**config.mk**
```make
export PLATFORM = asap7
export DESIGN_NAME = uart_rx_buffer
export DESIGN_NICKNAME = d
export VERILOG_FILES = /design/src/rtl/uart_pkg.sv /design/src/rtl/uart_sync_fifo.sv /design/src/rtl/uart_rx_buffer.sv
export SDC_FILE = /design/constraint.sdc
export NUM_CORES = 1
export LEC_CHECK = 0
export ABC_AREA = 1
export BUFFER_PORTS_ARGS = -buffer_cell BUFx2_ASAP7_75t_R
export CORE_UTILIZATION = 62
export CORNER = TC
export DETAILED_ROUTE_END_ITERATION = 10
export HOLD_SLACK_MARGIN = 10.0
export PLACE_DENSITY_LB_ADDON = 0.2
export SYNTH_ARGS = -nofsm -noshare
export SYNTH_HDL_FRONTEND = slang
export SYNTH_HIERARCHICAL = 1
export SYNTH_MINIMUM_KEEP_SIZE = 0
export SYNTH_SLANG_ARGS = --single-unit
```
**constraint.sdc**
```tcl
# times in ps, capacitances in fF
create_clock -name clk -period 420 [get_ports clk]
set_clock_uncertainty 5 [all_clocks]
set_input_delay 84 -clock clk [delete_from_list [all_inputs] [get_ports clk]]
set_output_delay 84 -clock clk [all_outputs]
set_load 2 [all_outputs]
```
**src/rtl/uart_pkg.sv**
```systemverilog
// Shared UART receive-path types: the queued entry format and the parity-sense constants.
package uart_pkg;

    typedef logic [7:0] uart_byte_t;

    typedef struct packed {
        uart_byte_t data;
        logic       perr;
    } uart_rx_entry_t;

    localparam bit UART_PARITY_EVEN = 1'b0;
    localparam bit UART_PARITY_ODD  = 1'b1;

    // True when the byte plus its received parity bit does not match the expected sense.
    function automatic logic parity_error(input uart_byte_t data, input logic parity, input bit odd);
        return (^{data, parity}) != odd;
    endfunction

endpackage

```
**src/rtl/uart_sync_fifo.sv**
```systemverilog
// Generic single-clock FIFO with show-ahead read data, occupancy count and full/empty flags.
module uart_sync_fifo #(
    parameter int WIDTH = 9,
    parameter int DEPTH = 8
) (
    input  logic                     clk,
    input  logic                     reset,
    input  logic                     push,
    input  logic                     pop,
    input  logic [WIDTH-1:0]         wr_data,
    output logic [WIDTH-1:0]         rd_data,
    output logic [$clog2(DEPTH):0]   count,
    output logic                     full,
    output logic                     empty
);

    localparam int AW = $clog2(DEPTH);
    localparam int CW = AW + 1;

    logic [WIDTH-1:0] mem [DEPTH];
    logic [AW-1:0]    wr_ptr;
    logic [AW-1:0]    rd_ptr;
    logic             do_push;
    logic             do_pop;

    // A push into a full queue is only legal when the head leaves in the same cycle.
    assign do_pop  = pop && !empty;
    assign do_push = push && (!full || do_pop);

    assign full    = (count == CW'(DEPTH));
    assign empty   = (count == '0);
    assign rd_data = mem[rd_ptr];

    // NOTE: the storage array has no reset; only pointers and count define what is valid,
    // so leaving it unreset keeps it a plain RAM without a reset fan-out.
    always_ff @(posedge clk) begin
        if (!reset && do_push) begin
            mem[wr_ptr] <= wr_data;
        end
    end

    // NOTE: sequential state uses non-blocking assignments so every register samples
    // pre-edge values regardless of statement order.
    always_ff @(posedge clk) begin
        if (reset) begin
            wr_ptr <= '0;
            rd_ptr <= '0;
            count  <= '0;
        end else begin
            if (do_push) begin
                wr_ptr <= wr_ptr + AW'(1);
            end
            if (do_pop) begin
                rd_ptr <= rd_ptr + AW'(1);
            end
            case ({do_push, do_pop})
                2'b10:   count <= count + CW'(1);
                2'b01:   count <= count - CW'(1);
                default: count <= count;
            endcase
        end
    end

endmodule

```
**src/rtl/uart_rx_buffer.sv**
```systemverilog
// UART receive buffer: parity-checks each completed frame, queues {byte, perr} and
// hands entries to the consumer over valid/ready, flagging frames lost to a full queue.
module uart_rx_buffer
    import uart_pkg::*;
#(
    parameter int DEPTH      = 8,
    parameter bit PARITY_ODD = UART_PARITY_EVEN
) (
    input  logic                   clk,
    input  logic                   reset,
    input  logic [7:0]             rx_data,
    input  logic                   rx_parity,
    input  logic                   rx_valid,
    output logic [7:0]             out_data,
    output logic                   out_perr,
    output logic                   out_valid,
    input  logic                   out_ready,
    output logic [$clog2(DEPTH):0] count,
    output logic                   overrun,
    input  logic                   overrun_clr
);

    uart_rx_entry_t in_entry;
    uart_rx_entry_t head_entry;
    logic           fifo_full;
    logic           fifo_empty;
    logic           push;
    logic           pop;
    logic           drop;

    assign in_entry.data = rx_data;
    assign in_entry.perr = parity_error(rx_data, rx_parity, PARITY_ODD);

    assign out_valid = !fifo_empty;
    assign pop       = out_valid && out_ready;
    assign push      = rx_valid && (!fifo_full || pop);
    assign drop      = rx_valid && fifo_full && !pop;

    uart_sync_fifo #(
        .WIDTH ($bits(uart_rx_entry_t)),
        .DEPTH (DEPTH)
    ) u_fifo (
        .clk     (clk),
        .reset   (reset),
        .push    (push),
        .pop     (pop),
        .wr_data (in_entry),
        .rd_data (head_entry),
        .count   (count),
        .full    (fifo_full),
        .empty   (fifo_empty)
    );

    // NOTE: every output of this block gets a default first, so no path can leave
    // one unassigned and infer a latch.
    always_comb begin
        out_data = '0;
        out_perr = 1'b0;
        if (!fifo_empty) begin
            out_data = head_entry.data;
            out_perr = head_entry.perr;
        end
    end

    // A dropped frame wins over a clear in the same cycle so no loss goes unreported.
    always_ff @(posedge clk) begin
        if (reset) begin
            overrun <= 1'b0;
        end else if (drop) begin
            overrun <= 1'b1;
        end else if (overrun_clr) begin
            overrun <= 1'b0;
        end
    end

endmodule

```
**asap7_excerpts/config.mk**
```make
# From asap7/config.mk (excerpt)
# A value set with ?= is a default, which the design's own settings replace.
export DONT_USE_CELLS          = *x1p*_ASAP7* *xp*_ASAP7*
export DONT_USE_CELLS          += SDF* ICG*
export PLACE_DENSITY ?= 0.60
export MIN_ROUTING_LAYER       ?= M2
export MIN_CLK_ROUTING_LAYER   ?= M4
export MAX_ROUTING_LAYER       ?= M7
```
**asap7_excerpts/tech.lef**
```lef
# From asap7/lef/asap7_tech_1x_201209.lef (excerpt)
LAYER M2
  TYPE ROUTING ;
  DIRECTION HORIZONTAL ;
  WIDTH 0.018 ;
  PITCH 0.045 0.036 ;
END M2
LAYER M3
  TYPE ROUTING ;
  DIRECTION VERTICAL ;
  PITCH 0.036 ;
  WIDTH 0.018 ;
END M3
LAYER M4
  TYPE ROUTING ;
  DIRECTION HORIZONTAL ;
  PITCH 0.048 ;
  WIDTH 0.024 ;
END M4
LAYER M5
  TYPE ROUTING ;
  DIRECTION VERTICAL ;
  PITCH 0.048 ;
  WIDTH 0.024 ;
END M5
LAYER M6
  TYPE ROUTING ;
  DIRECTION HORIZONTAL ;
  PITCH 0.064 ;
  WIDTH 0.032 ;
END M6
LAYER M7
  TYPE ROUTING ;
  DIRECTION VERTICAL ;
  PITCH 0.064 ;
  WIDTH 0.032 ;
  TYPE ROUTING ;
  DIRECTION VERTICAL ;
END M7
# From asap7/lef/asap7sc7p5t_28_R_1x_220121a.lef (excerpt)
SITE asap7sc7p5t
  CLASS CORE ;
  SIZE 0.054 BY 0.270 ;
END asap7sc7p5t
```
**asap7_excerpts/setRC.tcl**
```tcl
# From asap7/setRC.tcl (excerpt)
# kohm/um and fF/um, for estimates until the routed wires are extracted.
set_layer_rc -layer M2 -resistance 4.62311E-02 -capacitance 1.84542E-01
set_layer_rc -layer M3 -resistance 3.63251E-02 -capacitance 1.53955E-01
set_layer_rc -layer M4 -resistance 2.03083E-02 -capacitance 1.89434E-01
set_layer_rc -layer M5 -resistance 1.93005E-02 -capacitance 1.71593E-01
set_layer_rc -layer M6 -resistance 1.18619E-02 -capacitance 1.76146E-01
set_layer_rc -layer M7 -resistance 1.25311E-02 -capacitance 1.47030E-01
set_wire_rc -signal -resistance 3.23151E-02 -capacitance 1.73323E-01
set_wire_rc -clock -resistance 5.13971E-02 -capacitance 1.44549E-01
```
**asap7_excerpts/cells.lib**
```liberty
/* Parts of the Liberty data used for synthesis and timing (excerpt, values as in the source).
   Cells: for some kinds of gate, the type with the most total area after synthesis of run 1. It
   also covers part of the worst setup path after layout of run 1. Delay tables are given for some
   arcs of that path, cut to the rows and columns near its slews and loads. Of an arc's conditions,
   only those that set its delay on the path are kept. Units and nominal conditions, the same in
   each file, are given once. Other cells, attributes and tables are omitted. */
/* asap7/lib/NLDM/asap7sc7p5t_AO_RVT_TT_nldm_211120.lib.gz */
library (asap7sc7p5t_AO_RVT_TT_nldm_211120) {
  delay_model : table_lookup;
  capacitive_load_unit (1,ff);
  leakage_power_unit : "1pW";
  time_unit : "1ps";
  voltage_unit : "1V";
  nom_temperature : 25;
  nom_voltage : 0.7;
  operating_conditions (PVT_0P7V_25C) {
    process : 1;
    temperature : 25;
    voltage : 0.7;
  }
  lu_table_template (delay_template_7x7_x1) {
    variable_1 : input_net_transition;
    variable_2 : total_output_net_capacitance;
  }
  cell (AO21x1_ASAP7_75t_R) {
    area : 0.08748;
    leakage_power () {
      value : 121.333;
    }
    pin (Y) {
      direction : output;
      function : "(A1 * A2) + (B)";
      timing () {
        related_pin : "A2";
        timing_sense : positive_unate;
        timing_type : combinational;
        cell_fall (delay_template_7x7_x1) {
          index_1 ("5, 10, 20, 40, 80");
          index_2 ("0.72, 1.44, 2.88");
          values ( \
            "18.8993, 21.9158, 27.1458", \
            "20.3209, 23.341, 28.467", \
            "23.3386, 26.3504, 31.5679", \
            "28.2761, 31.4172, 36.8163", \
            "35.1346, 38.3814, 43.853" \
          );
        }
      }
      timing () {
        related_pin : "B";
        timing_sense : positive_unate;
        timing_type : combinational;
        when : "(!A1 * A2)";
        cell_fall (delay_template_7x7_x1) {
          index_1 ("10, 20");
          index_2 ("0.72, 1.44");
          values ( \
            "22.0584, 25.1099", \
            "24.6174, 27.6486" \
          );
        }
      }
    }
    pin (A1) {
      direction : input;
      capacitance : 0.556025;
    }
    pin (A2) {
      direction : input;
      capacitance : 0.57002;
    }
    pin (B) {
      direction : input;
      capacitance : 0.570737;
    }
  }
}
/* asap7/lib/NLDM/asap7sc7p5t_INVBUF_RVT_TT_nldm_220122.lib.gz */
library (asap7sc7p5t_INVBUF_RVT_TT_nldm_211120) {
  lu_table_template (delay_template_7x7_x1) {
    variable_1 : input_net_transition;
    variable_2 : total_output_net_capacitance;
  }
  cell (BUFx2_ASAP7_75t_R) {
    area : 0.0729;
    pin (Y) {
      direction : output;
      function : "A";
      timing () {
        related_pin : "A";
        timing_sense : positive_unate;
        timing_type : combinational;
        cell_rise (delay_template_7x7_x1) {
          index_1 ("10, 20");
          index_2 ("1.44, 2.88");
          values ( \
            "18.9382, 22.2233", \
            "22.2077, 25.515" \
          );
        }
      }
    }
    pin (A) {
      direction : input;
      capacitance : 0.534279;
    }
  }
  cell (INVx1_ASAP7_75t_R) {
    area : 0.04374;
    leakage_power () {
      value : 51.1588;
    }
    pin (Y) {
      direction : output;
      function : "!A";
    }
    pin (A) {
      direction : input;
      capacitance : 0.619928;
    }
  }
}
/* asap7/lib/NLDM/asap7sc7p5t_OA_RVT_TT_nldm_211120.lib.gz */
library (asap7sc7p5t_OA_RVT_TT_nldm_211120) {
  cell (OAI21x1_ASAP7_75t_R) {
    area : 0.11664;
    leakage_power () {
      value : 140.085;
    }
    pin (Y) {
      direction : output;
      function : "(!A1 * !A2) + (!B)";
    }
    pin (A1) {
      direction : input;
      capacitance : 1.1124;
    }
    pin (A2) {
      direction : input;
      capacitance : 0.952497;
    }
    pin (B) {
      direction : input;
      capacitance : 1.25069;
    }
  }
}
/* asap7/lib/NLDM/asap7sc7p5t_SEQ_RVT_TT_nldm_220123.lib */
library (asap7sc7p5t_SEQ_RVT_TT_nldm_220123) {
  lu_table_template (delay_template_7x7) {
    variable_1 : input_net_transition;
    variable_2 : total_output_net_capacitance;
  }
  cell (DFFHQNx1_ASAP7_75t_R) {
    area : 0.2916;
    leakage_power () {
      value : 229.737;
    }
    pin (QN) {
      direction : output;
      function : "IQN";
      timing () {
        related_pin : "CLK";
        timing_sense : non_unate;
        timing_type : rising_edge;
        cell_fall (delay_template_7x7) {
          index_1 ("20, 40");
          index_2 ("1.44, 2.88, 5.76");
          values ( \
            "55.6394, 63.9543, 76.3841", \
            "61.2689, 69.5821, 82.014" \
          );
        }
      }
    }
    pin (CLK) {
      direction : input;
      capacitance : 0.474736;
    }
    pin (D) {
      direction : input;
      capacitance : 0.558822;
    }
    ff (IQN,IQNN) {
      clocked_on : "CLK";
      next_state : "!D";
    }
  }
}
/* asap7/lib/NLDM/asap7sc7p5t_SIMPLE_RVT_TT_nldm_211120.lib.gz */
library (asap7sc7p5t_SIMPLE_RVT_TT_nldm_211120) {
  lu_table_template (delay_template_7x7_x1) {
    variable_1 : input_net_transition;
    variable_2 : total_output_net_capacitance;
  }
  cell (AND2x2_ASAP7_75t_R) {
    area : 0.08748;
    pin (Y) {
      direction : output;
      function : "(A * B)";
      timing () {
        related_pin : "A";
        timing_sense : positive_unate;
        timing_type : combinational;
        cell_rise (delay_template_7x7_x1) {
          index_1 ("10, 20");
          index_2 ("1.44, 2.88");
          values ( \
            "20.8447, 24.452", \
            "23.1758, 26.7769" \
          );
        }
      }
    }
    pin (A) {
      direction : input;
      capacitance : 0.483326;
    }
    pin (B) {
      direction : input;
      capacitance : 0.526322;
    }
  }
  cell (NAND2x1_ASAP7_75t_R) {
    area : 0.08748;
    pin (Y) {
      direction : output;
      function : "(!A) + (!B)";
      timing () {
        related_pin : "A";
        timing_sense : negative_unate;
        timing_type : combinational;
        cell_rise (delay_template_7x7_x1) {
          index_1 ("5, 10, 20");
          index_2 ("0.72, 1.44, 2.88");
          values ( \
            "10.3771, 13.3413, 19.1228", \
            "12.0925, 15.154, 20.9162", \
            "15.7507, 18.7545, 24.5881" \
          );
        }
      }
    }
    pin (A) {
      direction : input;
      capacitance : 0.990183;
    }
    pin (B) {
      direction : input;
      capacitance : 0.990331;
    }
  }
  cell (NAND3x1_ASAP7_75t_R) {
    area : 0.16038;
    leakage_power () {
      value : 116.986;
    }
    pin (Y) {
      direction : output;
      function : "(!A) + (!B) + (!C)";
    }
    pin (A) {
      direction : input;
      capacitance : 1.29358;
    }
    pin (B) {
      direction : input;
      capacitance : 1.26033;
    }
    pin (C) {
      direction : input;
      capacitance : 1.208;
    }
  }
}
```
## Cells and area after synthesis of run 1, for the excerpt's cell types

Cells by type:

| cell type | number | area of all instances (µm²) |
|---|---|---|
| DFFHQNx1 | 86 | 25.078 |
| NAND3x1 | 65 | 10.425 |
| OAI21x1 | 81 | 9.448 |
| AO21x1 | 92 | 8.048 |
| NAND2x1 | 84 | 7.348 |
| INVx1 | 90 | 3.937 |
| BUFx2 | 36 | 2.624 |
| AND2x2 | 26 | 2.274 |
| other types (16) | 67 | 7.275 |
| total | 627 | 76.458 |

## Slew, load and delay along the final worst setup path of run 1

With extracted wires. A load is pins plus wire; the timer also models wire resistance, so a delay can differ from the table's value at that load.

| start of the path | value |
|---|---|
| path kind | reg2out |
| launch clock arrival | 65.3 ps |

Arc by arc:

| cell type | pins | edges | input wire delay (ps) | slew at the input (ps) | fanout | output load (fF) | arc delay (ps) | arrival at the output (ps) |
|---|---|---|---|---|---|---|---|---|
| DFFHQNx1 | CLK to QN | rise to fall | 0.0 | 27.2 | 2 | 2.44 | 63.4 | 128.7 |
| BUFx5 | A to Y | fall to fall | 0.1 | 32.4 | 36 | 28.65 | 47.1 | 175.9 |
| AO21x1 | A2 to Y | fall to fall | 6.8 | 55.0 | 1 | 0.75 | 31.0 | 213.7 |
| AO21x1 | B to Y | fall to fall | 0.1 | 11.2 | 1 | 0.65 | 22.1 | 235.8 |
| AO21x1 | A2 to Y | fall to fall | 0.0 | 9.5 | 1 | 1.48 | 23.3 | 259.1 |
| NAND2x1 | A to Y | fall to rise | 0.2 | 16.6 | 1 | 1.07 | 15.9 | 275.3 |
| AND2x2 | A to Y | rise to rise | 0.1 | 17.4 | 1 | 0.69 | 20.7 | 296.1 |
| BUFx2 | A to Y | rise to rise | 0.1 | 10.8 | 1 | 2.22 | 20.9 | 317.1 |

| at the end point | value |
|---|---|
| data arrival time | 317.2 ps |
| required time | 331.0 ps |
| slack | 13.8 ps |

==> results of run 1 <==
power by group through the flow:
stage                     Sequential, mW  Clock [mW]  Combinational [mW]
after CTS                          0.397       0.210               0.416
final                              0.397       0.209               0.415
after floorplan                    0.403           0               0.356
after global routing               0.401       0.217               0.437
after global placement             0.407           0               0.409
after detailed placement           0.408           0               0.415
logic make-up after synthesis:
logic type	count (synthesis)	share of synthesized area
AND/OR/NAND/NOR	218	0.3167
AO/OA/AOI/OAI	178	0.2361
buffers and inverters	136	0.09935
flip-flops	86	0.3280
XOR/XNOR	8	0.01716
adder cells (fa/ha/maj)	1	0.002670
metal layers:
layer / GRT usage / wire, µm
M7: 0 / 0
M6: 0 / 0
M5: 0.01737 / 15
M4: 0.03625 / 134
M3: 0.2123 / 688
M2: 0.2363 / 534
worst max-delay path, cell delays in order, from the launching register on:
cell	delay, ps
DFFHQNx1	63
BUFx5	47
AO21x1	31
AO21x1	22
AO21x1	23
NAND2x1	16
AND2x2	21
BUFx2	21
state kept, by name, summed over array words and instances, names as in the netlist, named ones only:
name	count
overrun	1
u_fifo/count	4
u_fifo/mem	72
u_fifo/rd_ptr	3
u_fifo/wr_ptr	3
worst max-delay path by stage:
stage	slack [ps]	startpoint	cells after the start	to
after floorplan	42	u_fifo/count[0]$_SDFFE_PP0P_	12	u_fifo/mem[1][4]$_DFFE_PP_
after detailed placement	43	u_fifo/count[0]$_SDFFE_PP0P_	12	u_fifo/mem[6][3]$_DFFE_PP_
after global placement	50	u_fifo/count[0]$_SDFFE_PP0P_	11	u_fifo/mem[4][0]$_DFFE_PP_
after CTS	8	flop	7	out_data[0]
after global routing	0.4	flop	7	out_data[2]
final	14	flop	7	out_data[7]
area by class of cell:
type	instances	area, µm²
Inverter	93	4.214
Clock buffer	15	2.537
Tap cell	80	2.333
Fill cell	633	37.69
Multi-Input combinational cell	405	43.78
Timing Repair Buffer	44	3.820
Sequential cell	86	25.08
Clock inverter	1	0.1021
Yosys cell counts, drive strengths merged:
cell type / instances / area share
AND2: 26 / 0.030
AND3: 6 / 0.0069
AO21: 92 / 0.11
AOI21: 3 / 0.0046
BUF: 43 / 0.045
DFFHQN: 86 / 0.33
FA: 1 / 0.0027
INV: 93 / 0.055
NAND2: 88 / 0.10
NAND3: 65 / 0.14
NOR2: 21 / 0.026
OA21: 2 / 0.0027
OAI21: 81 / 0.12
OR3: 12 / 0.014
XNOR2: 1 / 0.0021
XOR2: 7 / 0.015
through the flow:
step,cells,instance area (µm²),hold slack [ps],setup slack [ps],util
global placement,708,79.15,56.01,49.52,0.6621
detailed placement,708,79.15,57.20,43.21,0.6621
finish,724,81.87,26.65,13.75,0.6848
global route,724,81.87,21.99,0.4072,0.6848
floorplan,627,76.46,55.00,42.44,-
CTS,724,81.82,24.77,7.763,0.6844
what timing repair did:
item	4_1_cts	5_1_grt
gates resized for setup	2	4
endpoints found under the setup margin	9	9
hold buffers	0	0
==> results.md, run 1 <==
- Status: completed
- Routability cong.: 0.5698
- Total Power: 1.021 mW
- Tcrit/Tclk final: 0.9673
- Most frequent cells in the layout: AO21x1, INVx1, DFFHQNx1
- Area grow syn2layout: 7.074%
- Share of cells above drive strength 1: 0.1646
- Switching power: 0.3664 mW
- IR drop worst, VDD: 11490 µV
- Hold path start: reset
- Die H: 13.10 µm
- Worst R2R Setup Slack: between 30 and 40 ps
- Commonest non-fill, non-tap cell in the layout: AO21x1
- Total global routing overflow: 0
- 1st-iter DRT viols: 58
- Post-Synthesis Cell Area: 76.46 µm²
- H-Tree Depth: 3
- Setup_tns: 0 ps
- # diodes: 0
- Setup Viol. Count Final: 0
- Reg power frac: 0.389
- Net Sw Frac: 0.3589
- Total CTS buffers: 9
- CTS tree: built
- Worst-path clk slew: 27 ps
- Slew Limit Headroom: 0.2875
- WS Path Type: reg2out
- Die area: 171.7 µm²
- Hold Path Sink: u_fifo/count[0]$_SDFFE_PP0P_
- Worst r2r dst: u_fifo/mem[6][8]$_DFFE_PP_
- Worst reg2reg startpoint: u_fifo/count[0]$_SDFFE_PP0P_
- WP data arrival: around 320 ps
- Buffer levels on the longest clock path: 2
- Worst EP required: 331 ps
- DRC: 0
- Drt wl/cell: about 1.9 µm
- Max-cap violations: 0
- Worst Path Max Fanout: 36
- Clk root buf: BUFx4
- Fmax: 2462 MHz
- Final hold violation count: 0
- Period minus WS final: slightly above 400 ps
- Post-route ant nets: 0
- Pint: ~0.65 mW
- Post-CTS Setup Inserts: 0
- Final net count: 654
- Starting density of the core: 0.6395
- I/O Pins: 29
- Clk Latency, worst-skew pair: roughly 66 ps
- Mapped Cells: between 600 and 700
- Post-synthesis sequential area ratio: 0.3280
- P per Cell Area: around 12000 nW/µm²
- Vias per cell: just under 7
- Standard-cell rows: 40
- Via count: 4918
- Routed WL: 1373 µm
- Core area: approximately 120 µm²
- Nature of the critical path endpoint: primary output
- # port buffers: 28
- Reg2Reg Depth: 11
- Synthesized flop and latch total: 86
- Vias in the first global route: about 4600
- LEAKAGE: between 60 and 70 nW
- Hold Path Depth: 2
- All-Layer GR Usage: 0.1031
- Worst Tran Pin Value: ~230 ps
- Comb pwr share: 0.406
- Clk pwr share: 0.204
- Largest net degree at the start of global routing: 37
- Setup crit start kind: flop
- Synth unique cells: 24
- Unrepaired setup endpoints after global routing: false
- Synthesized Nets: 642
- Avg Cell Area, Syn: 0.1219 µm²
- TritonRoute pass-1 iters: 4
- CTS Sinks: 86
- HP Class: in2reg
- Final Max Slew Viols: 0
- Die W: ~13 µm
- First-pass GRT wire length: roughly 2200 µm
- Post-DP HPWL: 966.8 µm
- Ys Warns: 33
Power figures use the tool's default switching activity.
==> run 2, diff against run 1 <==
--- a/config.mk
+++ b/config.mk
@@ -6,10 +6,10 @@
 export NUM_CORES = 1
 export LEC_CHECK = 0
 export ABC_AREA = 1
-export BUFFER_PORTS_ARGS = -buffer_cell BUFx2_ASAP7_75t_R
 export CORE_UTILIZATION = 62
 export CORNER = TC
 export DETAILED_ROUTE_END_ITERATION = 10
+export DONT_BUFFER_PORTS = 1
 export HOLD_SLACK_MARGIN = 10.0
 export PLACE_DENSITY_LB_ADDON = 0.2
 export SYNTH_ARGS = -nofsm -noshare
@@ -17,3 +17,4 @@
 export SYNTH_HIERARCHICAL = 1
 export SYNTH_MINIMUM_KEEP_SIZE = 0
 export SYNTH_SLANG_ARGS = --single-unit
+export TNS_END_PERCENT = 50
==> results.md, run 2 (synthesis results as in run 1) <==
- Status: completed
- M2 Resource Use GR: 0.2412
- Biggest regs: u_fifo/mem (72), u_fifo/count (4)
- Max reg flops: 72
- WP data arrival: 315 ps
- Worst Path Max Fanout: 18
- # port buffers: 0
- Core area: 119.6 µm²
- H-Tree Depth: 3
- I/O Pins: 29
- M4 Use GR: 0.02819
- Die W: about 13 µm
- Total CTS buffers: 9
- Hold path start: reset
- M3 Usage GRT: 0.1960
- CTS Sinks: 86
- Final net count: just over 600
- Clk root buf: BUFx4
- 1st-iter DRT viols: 141
- Most frequent cells in the layout: AO21x1, INVx1, DFFHQNx1
- Buffer levels on the longest clock path: 2
- Die H: 13.10 µm
- Largest reg by FF count: u_fifo/mem
- Starting density of the core: 0.6395
- Post-route ant nets: 0
- Vias in the first global route: around 4400
- Unrepaired setup endpoints after global routing: false
- Final hold violation count: 0
- Total global routing overflow: 0
- HP Class: in2reg
- Worst EP required: around 330 ps
- Final Max Slew Viols: 0
- Largest net degree at the start of global routing: 37
- # diodes: 0
- First-pass GRT wire length: 2132 µm
- Total Power: 0.9529 mW
- Routed WL: around 1300 µm
- Nature of the critical path endpoint: primary output
- IR drop worst, VDD: 6721 µV
- Worst Tran Pin Value: 227.4 ps
- Share of cells above drive strength 1: 0.1207
- Area grow syn2layout: 2.955%
- Die area: 171.7 µm²
- Worst reg2reg startpoint: u_fifo/count[0]$_SDFFE_PP0P_
- Tcrit/Tclk final: 0.9608
- Post-DP HPWL: 929.7 µm
- Max-cap violations: 0
- All-Layer GR Usage: 0.09995
- Clk Latency, worst-skew pair: 65 ps
- Slew Limit Headroom: 0.2895
- Commonest non-fill, non-tap cell in the layout: AO21x1
- Setup_tns: 0 ps
- DRC: 0
- Via count: 4781
- Standard-cell rows: 40
- Setup Viol. Count Final: 0
- Routability cong.: 0.5506
- P per Cell Area: 12100 nW/µm²
- TritonRoute pass-1 iters: 2
- Setup crit start kind: flop
- Period minus WS final: 403.5 ps
- LEAKAGE: 63.13 nW
- Drt wl/cell: 1.945 µm
- Worst-path clk slew: 28 ps
- Gr busiest metal: M2
- CTS tree: built
- WS Path Type: reg2out
- Fmax: 2478 MHz
- Vias per cell: 6.899
[run 2: cell count changes in the layout (fill, tap and decap cells not counted), moves of 2 or more]
| cell | before | now |
|---|---|---|
| BUFx2 | 29 | 1 |
| BUFx6f | 4 | 1 |
| BUFx24 | 3 | 1 |
| BUFx4f | 2 | 0 |
[run 2: power breakdown]
| group | switching (mW) | leakage [nW] | internal, mW |
|---|---|---|---|
| registers | 0.0413 | 19.2 | 0.355 |
| logic | 0.224 | 41.0 | 0.154 |
| clock network | 0.0903 | 2.89 | 0.0878 |
| total | 0.356 | 63.1 | 0.597 |
[run 2: layout make-up]
class,count,area (µm²)
Clock inverter,4,0.3937
Inverter,93,4.184
Multi-Input combinational cell,405,43.78
Tap cell,80,2.333
Sequential cell,86,25.08
Fill cell,651,40.84
Clock buffer,12,1.764
Timing Repair Buffer,13,1.181
[run 2: worst max-delay path, stage by stage, from the launching register on]
cell	delay [ps]
DFFHQNx1	60
INVx1	57
AO21x1	39
AO21x1	22
AO21x1	25
NAND2x1	17
AND2x2	25
[run 2: what timing repair did]
action | in CTS | in global routing
endpoints found under the setup margin | 9 | 0
resized for setup | 1 | 0
hold buffers | 1 | 0
setup buffers | 0 | 0
endpoints found under the hold margin | 1 | 0
[run 2: through the flow]
stage          worst slack [ps]  area, µm²  std cells    util  hold WS, ps
5_1_grt                   4.048      78.72        693  0.6584        12.14
3_3_place_gp              50.62      76.47        676  0.6396        56.46
3_5_place_dp              44.25      76.47        676  0.6396        57.18
4_1_cts                   16.24      78.72        693  0.6584        15.40
2_1_floorplan             42.44      76.46        627       -        55.00
6_report                  16.46      78.72        693  0.6584        16.95
[run 2: metal layers]
layer  up-vias  wire length [µm]  share of wire
M3         202               647           0.48
M5           0                16          0.012
M2        2595               563           0.42
M6           0                 0              0
M4          18               120          0.089
M1        1966                 -              -
M7           -                 0              0
[run 2: final timing paths]
path,to,cells after the start,slack (ps)
max reg2reg,u_fifo/mem[2][8]$_DFFE_PP_,11,39
min reg2reg,u_fifo/mem[5][2]$_DFFE_PP_,3,56
min,u_fifo/wr_ptr[2]$_SDFFE_PP0P_,2,17
max,out_data[1],6,16
==> run 3, diff against run 2 <==
--- a/config.mk
+++ b/config.mk
@@ -6,6 +6,7 @@
 export NUM_CORES = 1
 export LEC_CHECK = 0
 export ABC_AREA = 1
+export CORE_MARGIN = 0.5
 export CORE_UTILIZATION = 62
 export CORNER = TC
 export DETAILED_ROUTE_END_ITERATION = 10
==> results.md, run 3 (synthesis results as in run 1) <==
- Die area: 146.5 µm²
- Commonest non-fill, non-tap cell in the layout: AO21x1
- Die H: 12.10 µm
- P per Cell Area: roughly 12000 nW/µm²
- Max-cap violations: 0
- Post-DP HPWL: 935 µm
- Routed M2 length: 537 µm
- Area grow syn2layout: 4.233%
- Share of cells above drive strength 1: 0.1250
- Standard-cell rows: 40
- Cell mode on critical path: AO21x1
- Multi-input gate area: 43.78 µm²
- 1st-iter DRT viols: between 60 and 70
- CTS tree: built
- All-Layer GR Usage: 0.1156
- Clk root buf: BUFx4
- CTS Sinks: 86
- TritonRoute pass-1 iters: 3
- Tcrit/Tclk final: 0.9700
- Worst EP required: roughly 330 ps
- Filler cells: roughly 640
- Final Max Slew Viols: 0
- Period minus WS final: roughly 410 ps
- Placed cell count: between 600 and 700
- Total global routing overflow: 0
- Status: completed
- Vias per cell: 6.983
- WP data arrival: approximately 320 ps
- Worst Path Max Fanout: 18
- Unrepaired setup endpoints after global routing: false
- Final hold violation count: 0
- Die W: 12.10 µm
- Setup crit start kind: flop
- CP cell instances: INVx1, AO21x1, AO21x1, AO21x1, NAND2x1, AND2x2
- # diodes: 0
- PnR worst setup slack: 12.60 ps
- I/O Pins: 29
- Slew Limit Headroom: 0.2898
- Setup Viol. Count Final: 0
- HP Class: in2reg
- Post-route ant nets: 0
- DRC: 0
- Storage cell area: 25.08 µm²
- Routed WL: 1360 µm
- Via count: about 4900
- Clk Latency, worst-skew pair: 65 ps
- Vias in the first global route: ~4500
- Largest net degree at the start of global routing: 37
- Most frequent cells in the layout: AO21x1, INVx1, DFFHQNx1
- Core area: 119.0 µm²
- M2 Resource Use GR: 0.2675
- M3 Usage GRT: 0.2447
- WS Path Type: reg2out
- IR drop worst, VDD: 6823 µV
- Starting density of the core: 0.6427
- Routed M3 length: 705 µm
- Gr busiest metal: M2
- # port buffers: 0
- Final Non-Filler Cells: 696
- CP top delay family: compound AO/OA/AOI/OAI gates
- First-pass GRT wire length: roughly 2200 µm
- LEAKAGE: 64.69 nW
- Setup_tns: 0 ps
- Max reg flops: 72
- CP max stage cell: DFFHQNx1
- Pre-CTS WS: 44.08 ps
- Largest reg by FF count: u_fifo/mem
- M4 Routed Length: between 100 and 150 µm
- Drt wl/cell: between 1.5 and 2 µm
- Fmax: between 2000 and 2500 MHz
- WP buf/inv: 1
- Buffer levels on the longest clock path: 2
- Total CTS buffers: 9
- Worst-path clk slew: roughly 29 ps
- Routability cong.: 0.5602
- CP max stage delay: between 60 and 70 ps
- Post-CTS Setup Inserts: 0
- Worst Tran Pin Value: 227.3 ps
- Biggest regs: u_fifo/mem (72), u_fifo/count (4)
- H-Tree Depth: 3
- M4 Use GR: 0.02759
- Nature of the critical path endpoint: primary output
- Final net count: between 600 and 700
-- run 3: changes by cell type in the layout (fill, tap and decap cells not counted) --
cell	previous run	this run
BUFx10	2	1
BUFx24	1	2
BUFx3	11	10
BUFx4f	0	1
BUFx6f	1	5
CKINVDCx6p67	0	1
INVx5	2	1
INVx6	1	0
-- run 3: path summary, 6_finish.rpt --
path / start / to / slack, ps / depth (start not counted)
worst max-delay path: flop / out_data[6] / 13 / 6
worst min-delay path: reset / u_fifo/wr_ptr[2]$_SDFFE_PP0P_ / 17 / 2
worst max register to register: u_fifo/count[0]$_SDFFE_PP0P_ / u_fifo/mem[0][6]$_DFFE_PP_ / 33 / 11
worst min register to register: u_fifo/mem[7][1]$_DFFE_PP_ / u_fifo/mem[7][1]$_DFFE_PP_ / 56 / 3
-- run 3: timing repair --
action                     CTS  global route
hold endpoints to repair     1             0
resized for setup            1             0
hold buffers                 1             0
setup endpoints to repair    1             0
-- run 3: power by group --
part / switching [mW] / leakage, nW / internal [mW]
Clock: 0.0910 / 3.33 / 0.105
Sequential: 0.0414 / 19.2 / 0.355
Combinational: 0.228 / 42.1 / 0.157
-- run 3: final cells by class --
type	instances	share of cell area
well taps	80	0.02927
repair buffers	16	0.02104
multi-input cells	405	0.5494
inverters	93	0.05251
clock buffers	13	0.02653
clock inverters	3	0.006586
flip-flops and latches	86	0.3147
-- run 3: through the flow --
| stage | utilization | hold WS, ps | power [mW] | instance area [µm²] |
|---|---|---|---|---|
| 3_5_place_dp | 0.6469 | 56.80 | 0.7907 | 76.97 |
| 2_1_floorplan | - | 55.00 | 0.7590 | 76.46 |
| 6_report | 0.6699 | 17.48 | 0.9769 | 79.69 |
| 5_1_grt | 0.6699 | 13.24 | 1.007 | 79.69 |
| 3_3_place_gp | 0.6469 | 56.05 | 0.7836 | 76.97 |
| 4_1_cts | 0.6699 | 15.74 | 0.9770 | 79.69 |
-- run 3: per-layer routing --
metal  vias to the layer above  share of wire
M7                           -              0
M1                        1971              -
M6                           0              0
M4                          14          0.076
M3                         213           0.52
M2                        2662           0.39
M5                           0         0.0096
-- run 3: worst reg2reg max path, stage delays in order, from the launching register on --
cell and delay, ps:
DFFHQNx1 77, NAND2x1 30, NOR2x1 23, OA21x2 32
NOR2x1 15, INVx1 12, AOI21x1 31, NAND2x2 24
NOR2x2 20, BUFx6f 46, NAND3x1 40, NAND2x1 18
